==> config.mk <==
export PLATFORM = asap7
export DESIGN_NAME = hazard_scoreboard_unit
export DESIGN_NICKNAME = d
export VERILOG_FILES = /design/src/rtl/hazard_scoreboard_unit.sv
export SDC_FILE = /design/constraint.sdc
export NUM_CORES = 1
export LEC_CHECK = 0
export ABC_CLOCK_PERIOD_IN_PS = 930
export BUFFER_PORTS_ARGS = -buffer_cell BUFx2_ASAP7_75t_R
export CORE_MARGIN = 1
export CORE_UTILIZATION = 45
export CORNER = TC
export CTS_CLUSTER_DIAMETER = 40
export CTS_CLUSTER_SIZE = 25
export DETAILED_ROUTE_END_ITERATION = 6
export HOLD_SLACK_MARGIN = 8.0
export PLACE_DENSITY = 0.67
export SYNTH_ARGS = -nofsm -noshare
export SYNTH_HDL_FRONTEND = slang
export SYNTH_SLANG_ARGS = --single-unit
==> constraint.sdc <==
# times in ps, capacitances in fF
create_clock -name clk -period 930 [get_ports clk]
set_input_delay 232.5 -clock clk [delete_from_list [all_inputs] [get_ports clk]]
set_output_delay 232.5 -clock clk [all_outputs]
set_load 10 [all_outputs]
==> src/rtl/hazard_scoreboard_unit.sv <==
// Pipeline hazard unit: load-use and multi-cycle RAW detection, EX forwarding select, per-register countdown scoreboard.
// Latency: stall/forward outputs are combinational; a scoreboard entry becomes visible the cycle after issue.
// Backpressure: stall freezes PC and IF/ID and bubbles ID/EX; HAZARD_WAW_CHECK_EN also stalls writes to a pending rd.
module hazard_scoreboard_unit #(
    parameter int NREG    = 32,
    parameter int MAX_LAT = 8,
    parameter int SCW     = 16,
    localparam int AW     = $clog2(NREG),
    localparam int LW     = $clog2(MAX_LAT + 1)
) (
    input  logic            clk,
    input  logic            rst_n,
    // ID stage
    input  logic            id_valid,
    input  logic [AW-1:0]   id_rs1_addr,
    input  logic [AW-1:0]   id_rs2_addr,
    input  logic            id_rs1_used,
    input  logic            id_rs2_used,
    input  logic [AW-1:0]   id_rd_addr,
    input  logic            id_RegWrite,
    input  logic            id_mc_op,
    input  logic [LW-1:0]   id_mc_lat,
    input  logic            flush,
    // EX stage
    input  logic [AW-1:0]   ex_rd_addr,
    input  logic            ex_MemRead,
    input  logic [AW-1:0]   ex_rs1_addr,
    input  logic [AW-1:0]   ex_rs2_addr,
    // MEM / WB stages
    input  logic [AW-1:0]   mem_rd_addr,
    input  logic [AW-1:0]   wb_rd_addr,
    input  logic            mem_RegWrite,
    input  logic            wb_RegWrite,
    // Pipeline control
    output logic            PCWrite,
    output logic            IF_ID_Write,
    output logic            ID_EX_Bubble,
    output logic [1:0]      ForwardA,
    output logic [1:0]      ForwardB,
    output logic [NREG-1:0] mc_pending,
    output logic [SCW-1:0]  stall_cycles
);

    // Forwarding select encodings
    localparam logic [1:0] FWD_RF  = 2'b00;
    localparam logic [1:0] FWD_MEM = 2'b10;
    localparam logic [1:0] FWD_WB  = 2'b01;

    // Scoreboard state: one countdown per architectural register
    logic [LW-1:0]  cnt_q [NREG];
    logic [LW-1:0]  cnt_d [NREG];
    logic [SCW-1:0] stall_cycles_q;
    logic [SCW-1:0] stall_cycles_d;

    // Decoded hazard terms
    logic           rs1_live;
    logic           rs2_live;
    logic           load_use;
    logic           raw_mc;
    logic           waw_mc;
    logic           stall;
    logic           issue;
    logic [LW-1:0]  lat_clamped;

    // Derive the pending vector from the countdowns; x0 never holds an entry
    always_comb begin
        mc_pending = '0;
        for (int r = 1; r < NREG; r++) begin
            mc_pending[r] = (cnt_q[r] != '0);
        end
    end

    // Source operands that actually matter for hazards (x0 is hardwired zero)
    always_comb begin
        rs1_live = id_rs1_used && (id_rs1_addr != '0);
        rs2_live = id_rs2_used && (id_rs2_addr != '0);
    end

    // Load-use: the load in EX produces a register the ID instruction reads
    always_comb begin
        load_use = 1'b0;
        if (ex_MemRead && (ex_rd_addr != '0)) begin
            load_use = (id_rs1_used && (ex_rd_addr == id_rs1_addr)) ||
                       (id_rs2_used && (ex_rd_addr == id_rs2_addr));
        end
    end

    // RAW against an outstanding multi-cycle result; a source is released the
    // cycle after its count reaches zero, when WB/regfile supplies the value
    always_comb begin
        raw_mc = id_valid &&
                 ((rs1_live && mc_pending[id_rs1_addr]) ||
                  (rs2_live && mc_pending[id_rs2_addr]));
    end

`ifdef HAZARD_WAW_CHECK_EN
    // Hold any writer of a register whose multi-cycle result is still in flight
    always_comb begin
        waw_mc = id_valid && id_RegWrite && (id_rd_addr != '0) &&
                 mc_pending[id_rd_addr];
    end
`else
    // Without the WAW check a new issue to a pending rd simply restarts its count
    always_comb begin
        waw_mc = 1'b0;
    end
`endif

    // Stall decision and pipeline control; flush squashes the ID instruction so
    // it neither stalls nor issues, while in-flight counts keep running
    always_comb begin
        stall        = id_valid && !flush && (load_use || raw_mc || waw_mc);
        PCWrite      = !stall;
        IF_ID_Write  = !stall;
        ID_EX_Bubble = stall;
        issue        = id_valid && !flush && !stall && id_RegWrite &&
                       id_mc_op && (id_rd_addr != '0);
    end

    // Clamp the requested latency into 1..MAX_LAT so an entry always lives at
    // least one cycle and never exceeds the configured maximum
    always_comb begin
        lat_clamped = id_mc_lat;
        if (id_mc_lat == '0) begin
            lat_clamped = LW'(1);
        end else if (id_mc_lat > LW'(MAX_LAT)) begin
            lat_clamped = LW'(MAX_LAT);
        end
    end

    // Countdown next state: a new issue overrides the decrement of that entry
    always_comb begin
        for (int r = 0; r < NREG; r++) begin
            cnt_d[r] = cnt_q[r];
            if (r == 0) begin
                cnt_d[r] = '0;
            end else if (issue && (id_rd_addr == AW'(r))) begin
                cnt_d[r] = lat_clamped;
            end else if (cnt_q[r] != '0) begin
                cnt_d[r] = cnt_q[r] - LW'(1);
            end
        end
    end

    // Saturating count of stalled cycles
    always_comb begin
        stall_cycles_d = stall_cycles_q;
        if (stall && (stall_cycles_q != {SCW{1'b1}})) begin
            stall_cycles_d = stall_cycles_q + SCW'(1);
        end
    end

    // Scoreboard and statistics registers; reset discards every pending entry
    always_ff @(posedge clk or negedge rst_n) begin
        if (!rst_n) begin
            for (int r = 0; r < NREG; r++) begin
                cnt_q[r] <= '0;
            end
            stall_cycles_q <= '0;
        end else begin
            for (int r = 0; r < NREG; r++) begin
                cnt_q[r] <= cnt_d[r];
            end
            stall_cycles_q <= stall_cycles_d;
        end
    end

    assign stall_cycles = stall_cycles_q;

    // EX operand forwarding; the younger MEM result wins over WB
    always_comb begin
        ForwardA = FWD_RF;
        if (mem_RegWrite && (mem_rd_addr != '0) && (mem_rd_addr == ex_rs1_addr)) begin
            ForwardA = FWD_MEM;
        end else if (wb_RegWrite && (wb_rd_addr != '0) && (wb_rd_addr == ex_rs1_addr)) begin
            ForwardA = FWD_WB;
        end

        ForwardB = FWD_RF;
        if (mem_RegWrite && (mem_rd_addr != '0) && (mem_rd_addr == ex_rs2_addr)) begin
            ForwardB = FWD_MEM;
        end else if (wb_RegWrite && (wb_rd_addr != '0) && (wb_rd_addr == ex_rs2_addr)) begin
            ForwardB = FWD_WB;
        end
    end

endmodule

==> results of run 1 <==
-- flip-flops by register name, summed over array words and instances, names as in the netlist --
| signal | flops |
|---|---|
| stall_cycles | 16 |
| cnt_q | 124 |
-- routing by layer --
layer	wire length [microns]	vias to the layer above	global-route usage, %
M1	-	4081	-
M2	1190	6084	23.8
M3	1670	753	21.1
M4	422	120	3.54
M5	107	2	2.63
M6	0	0	0
M7	0	-	0
-- layout make-up --
type,instances,share of cell area [%]
Tap cell,130,2.36
Clock inverter,12,0.682
Sequential cell,140,33.1
Inverter,103,2.86
Clock buffer,19,2.34
Timing Repair Buffer,112,5.14
Multi-Input combinational cell,751,49.7
Tie cell,141,3.84
-- cells by family (layout without fill, tap and decap cells) --
logic type	count (synthesis)	in the layout	share of synthesized area (%)
and+or+nand+nor	446	446	30.2
AOI/OAI and AO/OA	232	232	17.5
buffers and inverters	163	246	6.65
DFF	140	140	37.3
xor gates and xnor gates	73	73	8.32
other	2	141	0.0615
-- worst max path at each step --
stage               cells past startpoint       to  slack [ps]
floorplan                              14  PCWrite          95
global placement                       10  PCWrite         123
detailed placement                     10  PCWrite         122
CTS                                    10  PCWrite         121
global route                           10  PCWrite         107
finish                                 10  PCWrite         118
-- worst max-delay path, stage by stage --
cell     delay [ps]
BUFx2            34
INVx2            53
AO211x2          46
AND4x1           33
OA31x2           27
AO21x1           22
OAI22x1          16
AO21x1           40
INVx3            25
BUFx2            43
-- power breakdown --
part           internal, mW  switching (mW)
Sequential            0.200          0.0681
Combinational         0.210           0.281
Clock                0.0897          0.0770
-- cell usage in the layout, fill, tap and decap left out, types with 4 or more instances in the layout --
master and n:
AND5x1 31, XNOR2x1 9, OR3x1 52, BUFx10 17, NAND3x1 10, DFFASRHQNx1 140, OAI21x1 36, XNOR2x2 49
OR5x1 9, INVx3 6, AND3x1 84, AO21x1 93, BUFx2 107, OA21x2 46, AOI21x1 27, AND2x2 31
NAND2x1 38, AND4x1 75, AOI211x1 10, BUFx3 4, XOR2x2 15, OR2x2 25, OR4x1 61, NOR2x1 29
INVx1 99, TIEHIx1 140, OA211x2 9
==> metrics.txt, run 1 <==
outcome completed; Initial Utilization a little under half; worst hold slack about 62 ps; post-cts resize count 0; Max Cap Violations 0; drt pass-1 iters 4; CTS max path bufs 2; CTS tree done; Crit Path Category in -> out; Worst-path clk slew 17 ps; Post-DP HPWL ~2.4 mm; Post-CTS Setup Bufs 0; vias per std cell between 7 and 8; Syn Std Cell Area 142 sq um; Synth area leaders DFFASRHQNx1 37%, AO21x1 5.7%, XNOR2x2 5.5%, AND4x1 5.4%, AND3x1 5.2%; FILL cells 1688; startpoint types primary input; Leakage between 100 and 150 nW; Die H between 15 and 20 microns; ANT nets after route 0; first-pass GRT wire length 5.16 mm; maximum clock rate ~1200 MHz; Reg2Reg Setup Slack approximately 380 ps; Worst slew margin between 10% and 20%; core area just over 300 sq um; Synth async-reset ratio between 90% and 100%; FF-to-FF Start cnt_q[100]; routed length per placed instance about 2.4 microns; R2R Path End cnt_q[18]; largest net degree at the start of global routing 86; Clock Skew 6.45 ps; Final Hold Fails 0; Util after Layout around 52%; Main synth FF type DFFASRHQNx1; Syn Area/Cell 0.135 sq um; drt total wl around 3.4 mm; CTS sink cnt 140; Synth top cells by count 140 x DFFASRHQNx1, 99 x INVx1, 93 x AO21x1, 84 x AND3x1, 75 x AND4x1; Hold Path Sink stall_cycles[15]; Clock Tree Root BUFx4; Net count, final about 1300; CTS hold repair buffers 0; Vias between 10000 and 15000; Hold Startpoint stall_cycles[15]; Hold Path Depth 1; Port Buffer Count ~110; Max VDD drop 1.61 mV; YS warnings 1; Storage cell area between 50 and 60 sq um; Die ar. 391 sq um; H-tree level count 4; RSZ-0062 raised after global routing false; synthesis-to-finish area growth 12.7%; Yosys top cell area share between 30% and 40%; multi-input combinational cell area around 80 sq um; Power per Cell Area between 5000 and 6000 mW/mm^2; gpl congestion approximately 0.60; most frequent cell after synthesis DFFASRHQNx1; fin area approximately 160 sq um; WP data arrival 580 ps; placed cell area about 160 sq um; Post-Place Cells 1377; drt drc 0; post-route setup slack 118 ps; Synth Register Bits 140; Seq/Total Area, Yosys 37.3%; final setup vio count 0; Worst-Skew Late Latency 87 ps; Rows 65; Worst Hold Class reg -> reg; Starting DRT DRC Count between 200 and 250; grt ovf 0; CP Launch Point id_rs2_addr[0]; Post-Layout Cell Count 1408; Setup crit end kind primary output; cell count after synthesis roughly 1100; worst-path fanout max 19; I/O pin count 110; Worst EP required 698 ps; Final Cycle Share 87.3%; Synth area leader DFFASRHQNx1; Cell variety after synth 37; Place WS roughly 120 ps; antenna cells 0; Power Total 927 uW; Worst-Margin Slew between 200 and 300 ps; vias in the first global route 9837; Num CTS Buffers 17; total track usage between 10% and 20%; share of cells above drive strength 1 between 20% and 30%; Period minus WS final ~810 ps; post-route setup TNS 0 ps; DIE WIDTH approximately 20 microns; max-slew violations 0; Reg2Reg Depth 11
Power figures use the tool's default switching activity.
==> run 2, diff against run 1 <==
- ABC_CLOCK_PERIOD_IN_PS: 930 -> 650
- PLACE_DENSITY: 0.67 -> 0.7
- clock period: 930 -> 650 ps (I/O delays scaled with it)
==> run 2 against run 1 <==
Critical endpoint unchanged. Final cell count is 0.50% higher. Clock skew grew 6.2 ps. Sequential cell count unchanged. Combinational power grew 43%. Clock power rose by 44%. Largest cell class unchanged. Critical path depth unchanged. Die area is the same. Worst setup slack got worse by 100 ps. Utilization is 0.23 points higher. Global-route usage grew 0.071 points. Worst hold slack gained 2.4 ps. Sequential power grew 43%.
==> metrics.txt, run 2 (synthesis results as in run 1) <==
outcome completed; Setup crit end kind primary output; largest net degree at the start of global routing 77; Clock Skew 12.6 ps; Worst-Skew Late Latency 93 ps; Final Hold Fails 0; Worst EP required 488 ps; Rows 65; core area 311 sq um; drt total wl roughly 3.4 mm; Port Buffer Count 108; Util after Layout about half; max-slew violations 0; Worst slew margin around 30%; Worst path max stage delay between 40 and 50 ps; Top delay family on crit path compound AO/OA/AOI/OAI gates; Worst-Margin Slew 225 ps; cells along the critical path BUFx2 > INVx3 > AO211x2 > AND4x1 > OA31x2 > AO21x1 > OAI22x1 > AO21x1 > INVx4 > BUFx2; Power per Cell Area 8230 mW/mm^2; WP data arrival ~470 ps; Post-CTS Setup Bufs 0; Max VDD drop approximately 2.0 mV; Post-Place Cells ~1400; Worst Path Buf+Inv 4; Period minus WS final between 600 and 700 ps; Clock Tree Root BUFx4; Worst-path clk slew about 17 ps; CTS sink cnt between 100 and 150; Reg2Reg Setup Slack between 100 and 150 ps; Leakage 113 nW; worst-path fanout max 19; CTS hold repair buffers 0; I/O pin count 110; Die H 19.8 microns; Top reg by flops cnt_q; drt drc 0; number of flip-flops in the largest register ~120; grt ovf 0; post-cts resize count 0; drt pass-1 iters 4; Starting DRT DRC Count ~320; Final Cycle Share slightly below 100%; H-tree level count 4; Post-Layout Cell Count 1415; share of cells above drive strength 1 between 20% and 30%; Num CTS Buffers 17; CTS max path bufs 2; vias in the first global route about 10000; DIE WIDTH 19.8 microns; Crit Path Category in -> out; ANT nets after route 0; maximum clock rate between 1500 and 2000 MHz; antenna cells 0; Die ar. around 400 sq um; Vias between 10000 and 15000; Max Cap Violations 0; gpl congestion around 0.60; Post-DP HPWL between 2 and 2.5 mm; Power Total around 1.3 mW; routed length per placed instance about 2.4 microns; first-pass GRT wire length around 5.2 mm; Net count, final 1327; total track usage 10.5%; startpoint types primary input; most frequent cells in the layout 140 x DFFASRHQNx1, 140 x TIEHIx1, 108 x BUFx2; vias per std cell between 7 and 8; Worst Hold Class reg -> reg; synthesis-to-finish area growth 13.2%; final setup vio count 0; slowest CP cell AO21x1; Initial Utilization between 40 and 50%; RSZ-0062 raised after global routing false; CTS tree done
[run 2: cell types whose count changed in the layout (fill, tap and decap cells not counted), sizes merged]
cell	before	now
BUF	131	138
[run 2: area by class of cell]
cell class	instances	area, sq um
sequential	140	53.1
inverter	103	4.64
multi-input combinational	751	79.7
clock buffer	20	3.79
clock inverter	12	1.09
tap	130	3.79
timing repair buffer	118	8.89
fill	1670	150
tie	141	6.17
[run 2: metal layers]
layer | global-route usage [%] | wire length, microns | share of wire (%)
M2 | 23.7 | 1200 | 35
M3 | 21.2 | 1680 | 49
M4 | 3.24 | 385 | 11
M5 | 3.00 | 111 | 3.3
M6 | 0.260 | 9 | 0.27
M7 | 0.246 | 9 | 0.27
[run 2: path summary, 6_finish.rpt]
check | to | start | cells past startpoint
max in group asynchronous | cnt_q[99] | rst_n | 2
hold / removal | stall_cycles[15] | stall_cycles[15] | 1
setup reg to reg | cnt_q[2] | cnt_q[68] | 11
min in group asynchronous | cnt_q[56] | rst_n | 1
setup / recovery | PCWrite | id_rs2_addr[0] | 10
hold reg to reg | stall_cycles[15] | stall_cycles[15] | 1
[run 2: power by group]
part / switching (mW) / total (mW) / internal (mW)
Sequential: 0.0977 / 0.384 / 0.286
Clock: 0.112 / 0.240 / 0.129
Combinational: 0.400 / 0.702 / 0.302
Total: 0.610 / 1.33 / 0.717
[run 2: through the flow]
step / hold slack (ps) / area, sq um / setup WS, ps / setup TNS (ps)
detailed placement: 62.6 / 156 / 5.03 / 0
finish: 64.0 / 161 / 16.9 / 0
global route: 65.8 / 161 / 6.08 / 0
global placement: 63.0 / 156 / 5.69 / 0
floorplan: 59.1 / 149 / -0.455 / -0.455
CTS: 63.5 / 161 / 3.55 / 0
==> run 3, diff against run 2 <==
- RECOVER_POWER: default -> 25
==> run 3 against run 2 <==
The flow now finishes with violations (slew limit). Critical endpoint unchanged. Global-route usage unchanged. First-iteration DRC count decreased by 7.7%. Worst setup slack got worse by 0.39 ps. Combinational power about the same. Wire length decreased by 0.32%. Critical path type unchanged. Die area unchanged. Utilization about the same. Clock skew about the same.
==> metrics.txt, run 3 (synthesis results as in run 1) <==
vias in the first global route between 10000 and 15000; Port Buffer Count approximately 110; Post-CTS Setup Bufs 0; grt ovf 0; Top reg by flops cnt_q; post-cts resize count 0; number of flip-flops in the largest register between 100 and 150; CP Launch Point id_rs2_addr[0]; Starting DRT DRC Count approximately 300; DIE WIDTH 19.8 microns; Final Cycle Share 97.5%; Period minus WS final roughly 630 ps; fin area between 150 and 200 sq um; core area approximately 310 sq um; Storage cell area about 53 sq um; synthesis-to-finish area growth 13.2%; Worst Hold Class reg -> reg; Setup crit end kind primary output; Power Total ~1.3 mW; Die ar. around 400 sq um; largest net degree at the start of global routing 77; RSZ-0062 raised after global routing false; H-tree level count 4; Net count, final about 1300; Worst EP required 488 ps; Num CTS Buffers 17; share of cells above drive strength 1 a little over a quarter; outcome complete, but fails checks; Worst-Skew Late Latency about 93 ps; placed cell area 156 sq um; DR WL M4 between 300 and 400 microns; I/O pin count 110; maximum clock rate between 1500 and 2000 MHz; Worst-Margin Slew between 300 and 400 ps; Rows between 60 and 70; most frequent cells in the layout 140 x DFFASRHQNx1, 140 x TIEHIx1, 110 x BUFx2; FILL cells ~1700; WP data arrival around 470 ps; Clock Skew 12.6 ps; max-slew violations between 70 and 80; antenna cells 0; Leakage between 100 and 150 nW; Worst slew margin -19.7%; final setup vio count 0; Vias ~11000; Initial Utilization approximately 46%; Max Cap Violations 0; Clock Tree Root BUFx4; Crit Path Category in -> out; CTS sink cnt 140; Worst-path clk slew 17 ps; total track usage between 10% and 20%; worst-path fanout max 19; multi-input combinational cell area approximately 80 sq um; FF-to-FF Start cnt_q[68]; drt total wl 3.38 mm; ANT nets after route 0; Final Hold Fails 0; CTS max path bufs 2; CTS hold repair buffers 0; vias per std cell a little under 8; gpl congestion approximately 0.60; drt pass-1 iters 4; Post-DP HPWL 2.37 mm; drt drc 0; Hold Startpoint stall_cycles[15]; violated checks slew limit; first-pass GRT wire length around 5.2 mm; startpoint types primary input; Power per Cell Area between 8000 and 9000 mW/mm^2; Max VDD drop a little over 2 mV; CTS tree done; Die H roughly 20 microns; M3 wire length between 1.5 and 2 mm; routed length per placed instance roughly 2.4 microns; M2 wire length approximately 1.2 mm
run 3: cell types whose count changed in the layout (fill, tap and decap cells not counted):
cell,previous run,this run
BUFx3,8,7
BUFx4,2,1
BUFx2,108,110
run 3: path summary, 6_finish.rpt:
path                                         end  depth (start not counted)  slack, ps
worst max-delay path                     PCWrite                         10         16
worst min-delay path            stall_cycles[15]                          1         63
worst max register to register          cnt_q[2]                         11        138
worst min register to register  stall_cycles[15]                          1         63
max in group asynchronous              cnt_q[80]                          2        310
min in group asynchronous              cnt_q[61]                          1        144
run 3: layout make-up:
type                       count  area share (%)
tie                          141            3.83
sequential                   140            32.9
timing repair buffer         118            5.49
multi-input combinational    751            49.5
clock buffer                  20            2.35
clock inverter                12           0.679
inverter                     103            2.88
tap                          130            2.35
run 3: critical path: stages:
cell and delay, ps:
BUFx2 29, INVx3 37, AO211x2 41, AND4x1 33
OA31x2 27, AO21x1 21, OAI22x1 16, AO21x1 43
INVx4 15, BUFx2 39
run 3: per-stage QoR:
step	setup TNS, ps	instances	utilization [%]	worst slack [ps]	hold slack, ps
6_report	0	1415	51.8	16.5	63.0
3_5_place_dp	0	1383	50.3	5.03	62.6
5_1_grt	0	1415	51.8	6.08	65.8
2_1_floorplan	-0.455	1195	-	-0.455	59.1
3_3_place_gp	0	1383	50.3	5.69	63.0
4_1_cts	0	1415	51.8	3.55	63.5
run 3: power by group:
part           switching (mW)  leakage (nW)  internal (mW)
clock network           0.111          6.88          0.129
logic                   0.400          83.9          0.302
registers              0.0977          21.8          0.286
run 3: per-layer routing:
| metal | track usage [%] | part of all wire, % |
|---|---|---|
| M7 | 0.246 | 0.33 |
| M5 | 3.00 | 3.3 |
| M6 | 0.260 | 0.30 |
| M4 | 3.24 | 12 |
| M3 | 21.2 | 49 |
| M2 | 23.7 | 35 |
